`src/rtl/fwd_operand_mux_reg_pkg.sv`:
```
// Shared constants for the operand forwarding mux: select-mode encodings and forward source indices.
// Latency: none (definitions only).
// Backpressure: not applicable.
package fwd_operand_mux_reg_pkg;

  // Select mode encodings
  localparam logic SEL_MODE_ENC    = 1'b0;
  localparam logic SEL_MODE_ONEHOT = 1'b1;

  // Mapping of the existing forward codes to source bus indices
  localparam int FWD_IDX_ID  = 0;
  localparam int FWD_IDX_WB  = 1;
  localparam int FWD_IDX_MEM = 2;

endpackage

```
`src/rtl/fwd_operand_mux_reg_if.sv`:
```
// Handshake and data bundle between the forwarding stage and the operand register.
// Latency: none (wires only).
// Backpressure: carries in_ready/out_ready; the slave side is the mux block.
interface fwd_operand_mux_reg_if #(
  parameter int WORD_LENGTH = 32,
  parameter int NUM_SRC     = 4,
  parameter int ENC_W       = (NUM_SRC > 1) ? $clog2(NUM_SRC) : 1,
  parameter int CNT_W       = 4
);
  logic [NUM_SRC*WORD_LENGTH-1:0] src_bus;
  logic                           sel_mode;
  logic [ENC_W-1:0]               sel_enc;
  logic [NUM_SRC-1:0]             sel_oh;
  logic                           in_valid;
  logic                           in_ready;
  logic                           flush;
  logic [WORD_LENGTH-1:0]         out_data;
  logic                           out_valid;
  logic                           out_ready;
  logic                           out_nomatch;
  logic [CNT_W-1:0]               hold_cnt;

  modport master (
    output src_bus, sel_mode, sel_enc, sel_oh, in_valid, flush, out_ready,
    input  in_ready, out_data, out_valid, out_nomatch, hold_cnt
  );

  modport slave (
    input  src_bus, sel_mode, sel_enc, sel_oh, in_valid, flush, out_ready,
    output in_ready, out_data, out_valid, out_nomatch, hold_cnt
  );
endinterface

```
`src/rtl/fwd_operand_mux_reg_fwd_sel_resolve.sv`:
```
// Combinational source resolution: encoded or lowest-index-wins one-hot select, falling back to last_val.
// Latency: 0 cycles (pure combinational).
// Backpressure: none; evaluated every cycle, consumed only on accept.
module fwd_sel_resolve
  import fwd_operand_mux_reg_pkg::*;
#(
  parameter int WORD_LENGTH = 32,
  parameter int NUM_SRC     = 4,
  parameter int ENC_W       = (NUM_SRC > 1) ? $clog2(NUM_SRC) : 1
) (
  input  logic [NUM_SRC*WORD_LENGTH-1:0] src_bus_i,
  input  logic                           sel_mode_i,
  input  logic [ENC_W-1:0]               sel_enc_i,
  input  logic [NUM_SRC-1:0]             sel_oh_i,
  input  logic [WORD_LENGTH-1:0]         last_val_i,
  output logic [WORD_LENGTH-1:0]         result_o,
  output logic                           match_o
);

  // Pick the selected source; out-of-range code or empty one-hot leaves the held value
  always_comb begin
    match_o  = 1'b0;
    result_o = last_val_i;
    if (sel_mode_i == SEL_MODE_ENC) begin
      for (int k = 0; k < NUM_SRC; k++) begin
        if (sel_enc_i == ENC_W'(k)) begin
          match_o  = 1'b1;
          result_o = src_bus_i[k*WORD_LENGTH +: WORD_LENGTH];
        end
      end
    end else begin
      // Walk downwards so the lowest set bit is the last, winning assignment
      for (int k = NUM_SRC - 1; k >= 0; k--) begin
        if (sel_oh_i[k]) begin
          match_o  = 1'b1;
          result_o = src_bus_i[k*WORD_LENGTH +: WORD_LENGTH];
        end
      end
    end
  end

endmodule

```
`src/rtl/fwd_operand_mux_reg.sv`:
```
// Registered N-source operand forwarding mux with held-value fallback and saturating no-match counter.
// Latency: 1 cycle from accept to out_valid; 1 transfer/cycle when out_ready is high.
// Backpressure: in_ready = ~flush & (~out_valid | out_ready); outputs freeze while stalled.
module fwd_operand_mux_reg
  import fwd_operand_mux_reg_pkg::*;
#(
  parameter int WORD_LENGTH = 32,
  parameter int NUM_SRC     = 4,
  parameter int ENC_W       = (NUM_SRC > 1) ? $clog2(NUM_SRC) : 1,
  parameter int CNT_W       = 4
) (
  input  logic                        clk,
  input  logic                        rst,
  fwd_operand_mux_reg_if.slave        bus_if
);

  logic [WORD_LENGTH-1:0] data_q,     data_d;
  logic                   valid_q,    valid_d;
  logic                   nomatch_q,  nomatch_d;
  logic [CNT_W-1:0]       hold_q,     hold_d;
  logic [WORD_LENGTH-1:0] last_val_q, last_val_d;

  logic [WORD_LENGTH-1:0] result;
  logic                   match;
  logic                   in_ready;
  logic                   accept;

  fwd_sel_resolve #(
    .WORD_LENGTH (WORD_LENGTH),
    .NUM_SRC     (NUM_SRC),
    .ENC_W       (ENC_W)
  ) u_resolve (
    .src_bus_i   (bus_if.src_bus),
    .sel_mode_i  (bus_if.sel_mode),
    .sel_enc_i   (bus_if.sel_enc),
    .sel_oh_i    (bus_if.sel_oh),
    .last_val_i  (last_val_q),
    .result_o    (result),
    .match_o     (match)
  );

  assign in_ready = ~bus_if.flush & (~valid_q | bus_if.out_ready);
  assign accept   = bus_if.in_valid & in_ready;

  // Next-state: flush drops valid, accept loads, drained output goes invalid, else hold
  always_comb begin
    data_d     = data_q;
    valid_d    = valid_q;
    nomatch_d  = nomatch_q;
    hold_d     = hold_q;
    last_val_d = last_val_q;
    if (bus_if.flush) begin
      valid_d = 1'b0;
    end else if (accept) begin
      data_d    = result;
      valid_d   = 1'b1;
      nomatch_d = ~match;
      if (match) begin
        last_val_d = result;
        hold_d     = '0;
      end else if (hold_q != {CNT_W{1'b1}}) begin
        hold_d = hold_q + CNT_W'(1);
      end
    end else if (bus_if.out_ready) begin
      valid_d = 1'b0;
    end
  end

  // State registers; the held value lives here so no-match never forms a combinational loop
  always_ff @(posedge clk or posedge rst) begin
    if (rst) begin
      data_q     <= '0;
      valid_q    <= 1'b0;
      nomatch_q  <= 1'b0;
      hold_q     <= '0;
      last_val_q <= '0;
    end else begin
      data_q     <= data_d;
      valid_q    <= valid_d;
      nomatch_q  <= nomatch_d;
      hold_q     <= hold_d;
      last_val_q <= last_val_d;
    end
  end

  assign bus_if.in_ready    = in_ready;
  assign bus_if.out_data    = data_q;
  assign bus_if.out_valid   = valid_q;
  assign bus_if.out_nomatch = nomatch_q;
  assign bus_if.hold_cnt    = hold_q;

endmodule

```
`src/flat_wrapper.sv`:
```
// flat-port wrapper written by rule: the top's interface ports become plain ports
module fwd_operand_mux_reg_flat import fwd_operand_mux_reg_pkg::*;
#(
  parameter int WORD_LENGTH = 32,
  parameter int NUM_SRC     = 4,
  parameter int ENC_W       = (NUM_SRC > 1) ? $clog2(NUM_SRC) : 1,
  parameter int CNT_W       = 4
)
  (clk, rst, bus_if_src_bus, bus_if_sel_mode, bus_if_sel_enc, bus_if_sel_oh, bus_if_in_valid, bus_if_flush, bus_if_out_ready, bus_if_in_ready, bus_if_out_data, bus_if_out_valid, bus_if_out_nomatch, bus_if_hold_cnt);
  fwd_operand_mux_reg_if #(.WORD_LENGTH(WORD_LENGTH), .NUM_SRC(NUM_SRC), .ENC_W(ENC_W), .CNT_W(CNT_W)) bus_if_i ();
  input  logic clk;
  input  logic rst;
  input wire logic [$bits(bus_if_i.src_bus)-1:0] bus_if_src_bus;
  input wire logic [$bits(bus_if_i.sel_mode)-1:0] bus_if_sel_mode;
  input wire logic [$bits(bus_if_i.sel_enc)-1:0] bus_if_sel_enc;
  input wire logic [$bits(bus_if_i.sel_oh)-1:0] bus_if_sel_oh;
  input wire logic [$bits(bus_if_i.in_valid)-1:0] bus_if_in_valid;
  input wire logic [$bits(bus_if_i.flush)-1:0] bus_if_flush;
  input wire logic [$bits(bus_if_i.out_ready)-1:0] bus_if_out_ready;
  output wire logic [$bits(bus_if_i.in_ready)-1:0] bus_if_in_ready;
  output wire logic [$bits(bus_if_i.out_data)-1:0] bus_if_out_data;
  output wire logic [$bits(bus_if_i.out_valid)-1:0] bus_if_out_valid;
  output wire logic [$bits(bus_if_i.out_nomatch)-1:0] bus_if_out_nomatch;
  output wire logic [$bits(bus_if_i.hold_cnt)-1:0] bus_if_hold_cnt;
  assign bus_if_i.src_bus = bus_if_src_bus;
  assign bus_if_i.sel_mode = bus_if_sel_mode;
  assign bus_if_i.sel_enc = bus_if_sel_enc;
  assign bus_if_i.sel_oh = bus_if_sel_oh;
  assign bus_if_i.in_valid = bus_if_in_valid;
  assign bus_if_i.flush = bus_if_flush;
  assign bus_if_i.out_ready = bus_if_out_ready;
  assign bus_if_in_ready = bus_if_i.in_ready;
  assign bus_if_out_data = bus_if_i.out_data;
  assign bus_if_out_valid = bus_if_i.out_valid;
  assign bus_if_out_nomatch = bus_if_i.out_nomatch;
  assign bus_if_hold_cnt = bus_if_i.hold_cnt;
  fwd_operand_mux_reg #(.WORD_LENGTH(WORD_LENGTH), .NUM_SRC(NUM_SRC), .ENC_W(ENC_W), .CNT_W(CNT_W)) u_core (.clk(clk), .rst(rst), .bus_if(bus_if_i));
endmodule
```
`config.mk`:
```
export PLATFORM = ihp-sg13g2
export DESIGN_NAME = fwd_operand_mux_reg_flat
export DESIGN_NICKNAME = d
export VERILOG_FILES = /design/src/rtl/fwd_operand_mux_reg_pkg.sv /design/src/rtl/fwd_operand_mux_reg_if.sv /design/src/rtl/fwd_operand_mux_reg_fwd_sel_resolve.sv /design/src/rtl/fwd_operand_mux_reg.sv /design/src/flat_wrapper.sv
export SDC_FILE = /design/constraint.sdc
export NUM_CORES = 1
export LEC_CHECK = 0
export ABC_CLOCK_PERIOD_IN_PS = 2680
export BUFFER_PORTS_ARGS = -buffer_cell sg13g2_buf_2
export CORE_MARGIN = 20
export CORE_UTILIZATION = 59
export CTS_CLUSTER_SIZE = 4
export DETAILED_ROUTE_END_ITERATION = 10
export PLACE_DENSITY = 0.89
export SKIP_LAST_GASP = 1
export SYNTH_ARGS = -nofsm -noshare
export SYNTH_HDL_FRONTEND = slang
export SYNTH_SLANG_ARGS = --single-unit
```
`constraint.sdc`:
```
create_clock -name clk -period 2.68 [get_ports clk]
set_input_delay 0.134 -clock clk [delete_from_list [all_inputs] [get_ports clk]]
set_output_delay 0.134 -clock clk [all_outputs]
set_load 0.02 [all_outputs]
```
==> run summary, run 1 <==
Status -> finished with violations
Failing checks -> max-fanout violations
Min cycle time layout -> 1560 ps
Synth area leader -> dfrbpq_1
# setup viols final -> 0
Syn-to-layout area delta -> 19.5%
Max-cap viol count -> 0
Final Skew -> 3.06 ps
Seq/Total Area, Yosys -> 34.3%
Area occupied by multi-input gates -> 5520 µm²
H-tree depth -> 4
Unique masters post-synth -> 26
Sink Count -> 70
Share of the synthesized area in the top cell type -> 34.3%
DRT iter0 DRCs -> 467
Commonest non-fill, non-tap cell in the layout -> buf_2
Post-Syn Area -> 9990 µm²
FF+latch area -> 3430 µm²
Rows -> 33
DRT Pass-1 Iters -> 4
Worst setup SP type -> primary input
Syn Area/Cell -> 14.0 µm²
Worst-path maximum fanout -> 8
Die area -> 28,900 µm²
Vias in the first global route -> 6,314
Setup CP Type -> in2reg
Max-fanout violation count -> 1
Tcrit/Tclk final -> 58.1%
Largest net degree at the start of global routing -> 17
Total CTS buffers -> 17
Clock latency on the worst-skew pair -> 330 ps
Static Leak -> 346 nW
Commonest cells after routing, fill and taps aside -> buf_2 (181), nand2_1 (96), buf_1 (95)
DIE HEIGHT -> 170 µm
Via count -> 6,542
Crit. End Element -> flop
Routed len/inst -> 29.9 µm
WL final -> 28,300 µm
Clock Pin Slew Worst Setup and Hold Paths -> 30 ps
I/O Buffers -> 178
Fin Setup TNS -> 0 ps
Vias per cell -> 6.90
Critical path arrival -> 1770 ps
Grt total ovfl -> 0
Syn Nets -> 852
DP HPWL -> 22,900 µm
Overall Global Routing Usage -> 13.0%
Setup bufs post-CTS -> 0
Initial antenna violation count -> 0
Core area -> 16,200 µm²
# diodes -> 0
Critical Path RT -> 2890 ps
Largest cells by area after synthesis -> dfrbpq_1 (34%), nand3_1 (8.4%), mux2_1 (8.4%)
Global-route wire length before repair -> 43,000 µm
Slew Viols, Final -> 0
Ratio of cells with drive above 1 in the final layout -> 21.4%
Placer Congestion -> 0.608
RSZ-0062 raised after global routing -> no
DRC -> 0
# Taps -> 0
Synth Register Bits -> 70
Slew headroom -> 78.0%
Fillers -> 734
Hold Slack -> 102 ps
Post-cts gate resize count -> 0
Worst VDD drop -> 8.06 mV
Hold Crit Class -> in2reg
YS warnings -> 1
CTS max path bufs -> 2
Worst slew pin tran -> 551 ps
CTS tree -> built
Fin. Hold Viols -> 0
Die width -> 170 µm
Gate Count Post-Synth -> 712
Final nets -> 1,080
Power Density -> 261 nW/µm²
Fmax -> 642 MHz
Top Ports -> 179
Final ANT Viol Nets -> 0
Initial core utilization -> 61.8%
Top_reg_cell synth -> dfrbpq_1
CTS root buffer -> buf_4
[logic make-up (layout without fill, tap and decap cells)]
| group | Yosys count | in the layout | synth area share [%] |
|---|---|---|---|
| mux | 46 | 46 | 8.35 |
| buf+inv | 100 | 336 | 10.4 |
| compound gates | 169 | 169 | 18.8 |
| flops | 70 | 70 | 34.3 |
| simple gates | 327 | 327 | 28.1 |
[final timing paths]
path                            slack (ps)  cells after the start                                    from                                endpoint
worst min register to register         290                      2  u_core.bus_if.out_data[27]$_DFFE_PP0P_  u_core.bus_if.out_data[27]$_DFFE_PP0P_
max in group asynchronous             1710                      5                                     rst       u_core.last_val_q[25]$_DFFE_PP0P_
worst max register to register        1130                      5     u_core.bus_if.out_valid$_DFFE_PP0P_  u_core.bus_if.out_data[11]$_DFFE_PP0P_
worst min-delay path                   100                      3                       bus_if_src_bus[7]        u_core.last_val_q[7]$_DFFE_PP0P_
worst max-delay path                  1120                      9                            bus_if_flush       u_core.last_val_q[24]$_DFFE_PP0P_
min in group asynchronous              170                      2                                     rst       u_core.last_val_q[14]$_DFFE_PP0P_
[metal layers]
metal | part of all wire (%) | up-vias | wire, µm | GRT usage [%]
Metal3 | 44 | 503 | 12400 | 19.9
Metal1 | - | 3073 | - | -
Metal4 | 9.2 | 12 | 2610 | 0.890
Metal5 | 0.37 | - | 106 | 0
Metal2 | 46 | 2954 | 13200 | 32.8
[final cells by class]
type,instances,share of cell area [%]
Multi-Input combinational cell,542,46.2
Sequential cell,70,28.7
Clock buffer,17,3.28
Inverter,30,1.38
Timing Repair Buffer,279,19.9
Clock inverter,10,0.456
[synth_stat cells (3+ instances only)]
master / n
nand4_1: 24
nor2b_1: 12
buf_2: 34
a21oi_1: 5
a22oi_1: 10
nor2_1: 24
nand2_1: 96
a21o_1: 9
inv_1: 29
a221oi_1: 55
buf_8: 11
dfrbpq_1: 70
o21ai_1: 90
nand2b_1: 70
nand3_1: 93
mux2_1: 46
buf_1: 12
nor2_2: 3
buf_4: 12
[state kept, by name, indices dropped and copies added (netlist names)]
register and count:
u_core.bus_if.out_data 32, u_core.bus_if.out_valid 1, u_core.last_val_q 32, u_core.bus_if.out_nomatch 1
u_core.bus_if.hold_cnt 4
[power breakdown]
group,internal [mW],switching [mW],total [mW]
Combinational,0.280,0.360,0.640
Sequential,1.64,0.0724,1.72
Clock,0.460,0.303,0.763
[what timing repair did]
| action | 4_1_cts | 5_1_grt |
|---|---|---|
| endpoints found under the hold margin | 1 | 0 |
| endpoints found under the setup margin | 0 | 0 |
| hold buffers | 2 | 0 |
[stage by stage]
| stage | area (µm²) | utilization (%) | power, mW | std cells | setup slack, ps |
|---|---|---|---|---|---|
| 6_report | 11900 | 73.9 | 3.12 | 948 | 1120 |
| 5_1_grt | 11900 | 73.9 | 3.23 | 948 | 987 |
| 4_1_cts | 11900 | 73.9 | 3.11 | 948 | 1130 |
| 3_5_place_dp | 11500 | 70.9 | 2.35 | 919 | 1130 |
| 3_3_place_gp | 11500 | 70.9 | 2.32 | 919 | 1180 |
| 2_1_floorplan | 9990 | - | 2.10 | 712 | 1120 |
[critical path: stages]
cell and delay (ps):
dlygate4sd3_1 370, buf_2 90, nand3b_1 240, buf_1 200
buf_1 170, buf_1 190, buf_1 180, o21ai_1 130
o21ai_1 60
Note: power is estimated with default switching activity, not from simulation.
==> run 2, diff against run 1 <==
--- a/config.mk
+++ b/config.mk
@@ -5,13 +5,13 @@
 export SDC_FILE = /design/constraint.sdc
 export NUM_CORES = 1
 export LEC_CHECK = 0
-export ABC_CLOCK_PERIOD_IN_PS = 2680
+export ABC_CLOCK_PERIOD_IN_PS = 1500
 export BUFFER_PORTS_ARGS = -buffer_cell sg13g2_buf_2
 export CORE_MARGIN = 20
-export CORE_UTILIZATION = 59
+export CORE_UTILIZATION = 55
 export CTS_CLUSTER_SIZE = 4
 export DETAILED_ROUTE_END_ITERATION = 10
-export PLACE_DENSITY = 0.89
+export PLACE_DENSITY = 0.83
 export SKIP_LAST_GASP = 1
 export SYNTH_ARGS = -nofsm -noshare
 export SYNTH_HDL_FRONTEND = slang
==> constraint.sdc (replaced) <==
create_clock -name clk -period 1.5 [get_ports clk]
set_input_delay 0.075 -clock clk [delete_from_list [all_inputs] [get_ports clk]]
set_output_delay 0.075 -clock clk [all_outputs]
set_load 0.02 [all_outputs]
==> run summary, run 2 (same netlist as run 1, synthesis figures left out) <==
Status -> finished with violations
Failing checks -> max-fanout violations
Die area -> 30,500 µm²
Grt total ovfl -> 0
Final Skew -> 3.32 ps
Final ANT Viol Nets -> 0
Fmax -> 762 MHz
# setup viols final -> 0
Total power -> 5.58 mW
# Taps -> 0
Vias in the first global route -> 6,335
Global-route wire length before repair -> 43,400 µm
Reg-to-Reg Start -> u_core.bus_if.out_valid$_DFFE_PP0P_
Via count -> 6,508
Setup WS post-layout -> 188 ps
Final nets -> 1,095
Overall Global Routing Usage -> 12.3%
Critical Path RT -> 1710 ps
Die width -> 175 µm
Initial core utilization -> 57.8%
Fin. Hold Viols -> 0
DP HPWL -> 23,300 µm
H-tree depth -> 4
CTS max path bufs -> 2
CP endpoint -> u_core.bus_if.out_data[28]$_DFFE_PP0P_
Ratio of cells with drive above 1 in the final layout -> 21.5%
Critical path origin -> u_core.bus_if.out_valid$_DFFE_PP0P_
Largest net degree at the start of global routing -> 17
Dpl ws -> 215 ps
Total CTS buffers -> 17
Fillers -> 855
Post-cts gate resize count -> 0
Sink Count -> 70
Slew Viols, Final -> 0
Worst setup SP type -> flop
Core Util, Final -> 69.9%
Worst slew pin tran -> 267 ps
Vias per cell -> 6.76
Min cycle time layout -> 1310 ps
Core area -> 17,300 µm²
Routed len/inst -> 29.4 µm
Max-fanout violation count -> 1
CTS root buffer -> buf_4
Hold Crit Class -> in2async
Top Ports -> 179
DRT Pass-1 Iters -> 4
DIE HEIGHT -> 175 µm
Max-cap viol count -> 0
# diodes -> 0
Commonest cells after routing, fill and taps aside -> buf_2 (183), buf_1 (107), nand2_1 (96)
Worst r2r dst -> u_core.bus_if.out_data[28]$_DFFE_PP0P_
Static Leak -> 401 nW
RSZ-0062 raised after global routing -> no
Placer Congestion -> 0.609
Setup CP Type -> reg2reg
Critical path arrival -> 1520 ps
Slew headroom -> 89.4%
Clock latency on the worst-skew pair -> 330 ps
Power Density -> 462 nW/µm²
Reg2Reg Depth -> 5
Commonest non-fill, non-tap cell in the layout -> buf_2
Fin Setup TNS -> 0 ps
I/O Buffers -> 178
Tcrit/Tclk final -> 87.5%
Clock Pin Slew Worst Setup and Hold Paths -> 30 ps
Initial antenna violation count -> 0
Worst-path maximum fanout -> 8
Worst VDD drop -> 13.0 mV
Syn-to-layout area delta -> 20.8%
WL final -> 28,300 µm
DRT iter0 DRCs -> 519
DRC -> 0
Rows -> 34
FF-to-FF setup slack -> 190 ps
CTS tree -> built
Crit. End Element -> flop
## run 2: through the flow
| stage | hold WS, ps | std cells | cell area, µm² |
|---|---|---|---|
| 2_1_floorplan | 128 | 712 | 9990 |
| 3_3_place_gp | 211 | 934 | 11600 |
| 3_5_place_dp | 225 | 934 | 11600 |
| 4_1_cts | 14.8 | 963 | 12100 |
| 5_1_grt | 3.42 | 963 | 12100 |
| 6_report | 25.6 | 963 | 12100 |
## run 2: where the power goes
group	switching (mW)	internal, mW
combinational	0.638	0.509
sequential	0.133	2.94
clock	0.536	0.823
total	1.31	4.27
## run 2: how the worst min path moves through the flow
stage / from / to / slack, ps
after global routing: rst / u_core.last_val_q[28]$_DFFE_PP0P_ / 3
after global placement: bus_if_flush / u_core.bus_if.out_valid$_DFFE_PP0P_ / 210
final: rst / u_core.last_val_q[28]$_DFFE_PP0P_ / 30
after floorplan: bus_if_flush / u_core.bus_if.out_valid$_DFFE_PP0P_ / 130
after detailed placement: bus_if_flush / u_core.bus_if.out_valid$_DFFE_PP0P_ / 220
after CTS: rst / u_core.last_val_q[28]$_DFFE_PP0P_ / 10
## run 2: final cells by class
| cell class | instances | area (µm²) | share of cell area, % |
|---|---|---|---|
| Inverter | 30 | 167 | 1.38 |
| Sequential cell | 70 | 3430 | 28.4 |
| Clock inverter | 10 | 54.4 | 0.451 |
| Timing Repair Buffer | 294 | 2510 | 20.8 |
| Multi-Input combinational cell | 542 | 5520 | 45.7 |
| Clock buffer | 17 | 392 | 3.25 |
## run 2: repair_timing
item / in CTS / in global routing
hold buffers: 2 / 0
endpoints found under the hold margin: 1 / 0
setup buffers: 0 / 0
## run 2: per-layer routing
metal	wire length [µm]	global-route usage, %	part of all wire, %
Metal5	59	0	0.21
Metal3	12300	18.5	43
Metal4	2180	0.590	7.7
Metal2	13800	31.9	49
## run 2: critical path: stages, from the launching register on
cell and delay (ps):
dfrbpq_1 190, nor2b_1 90, nor3_1 190, buf_1 230, buf_1 270, mux2_1 210
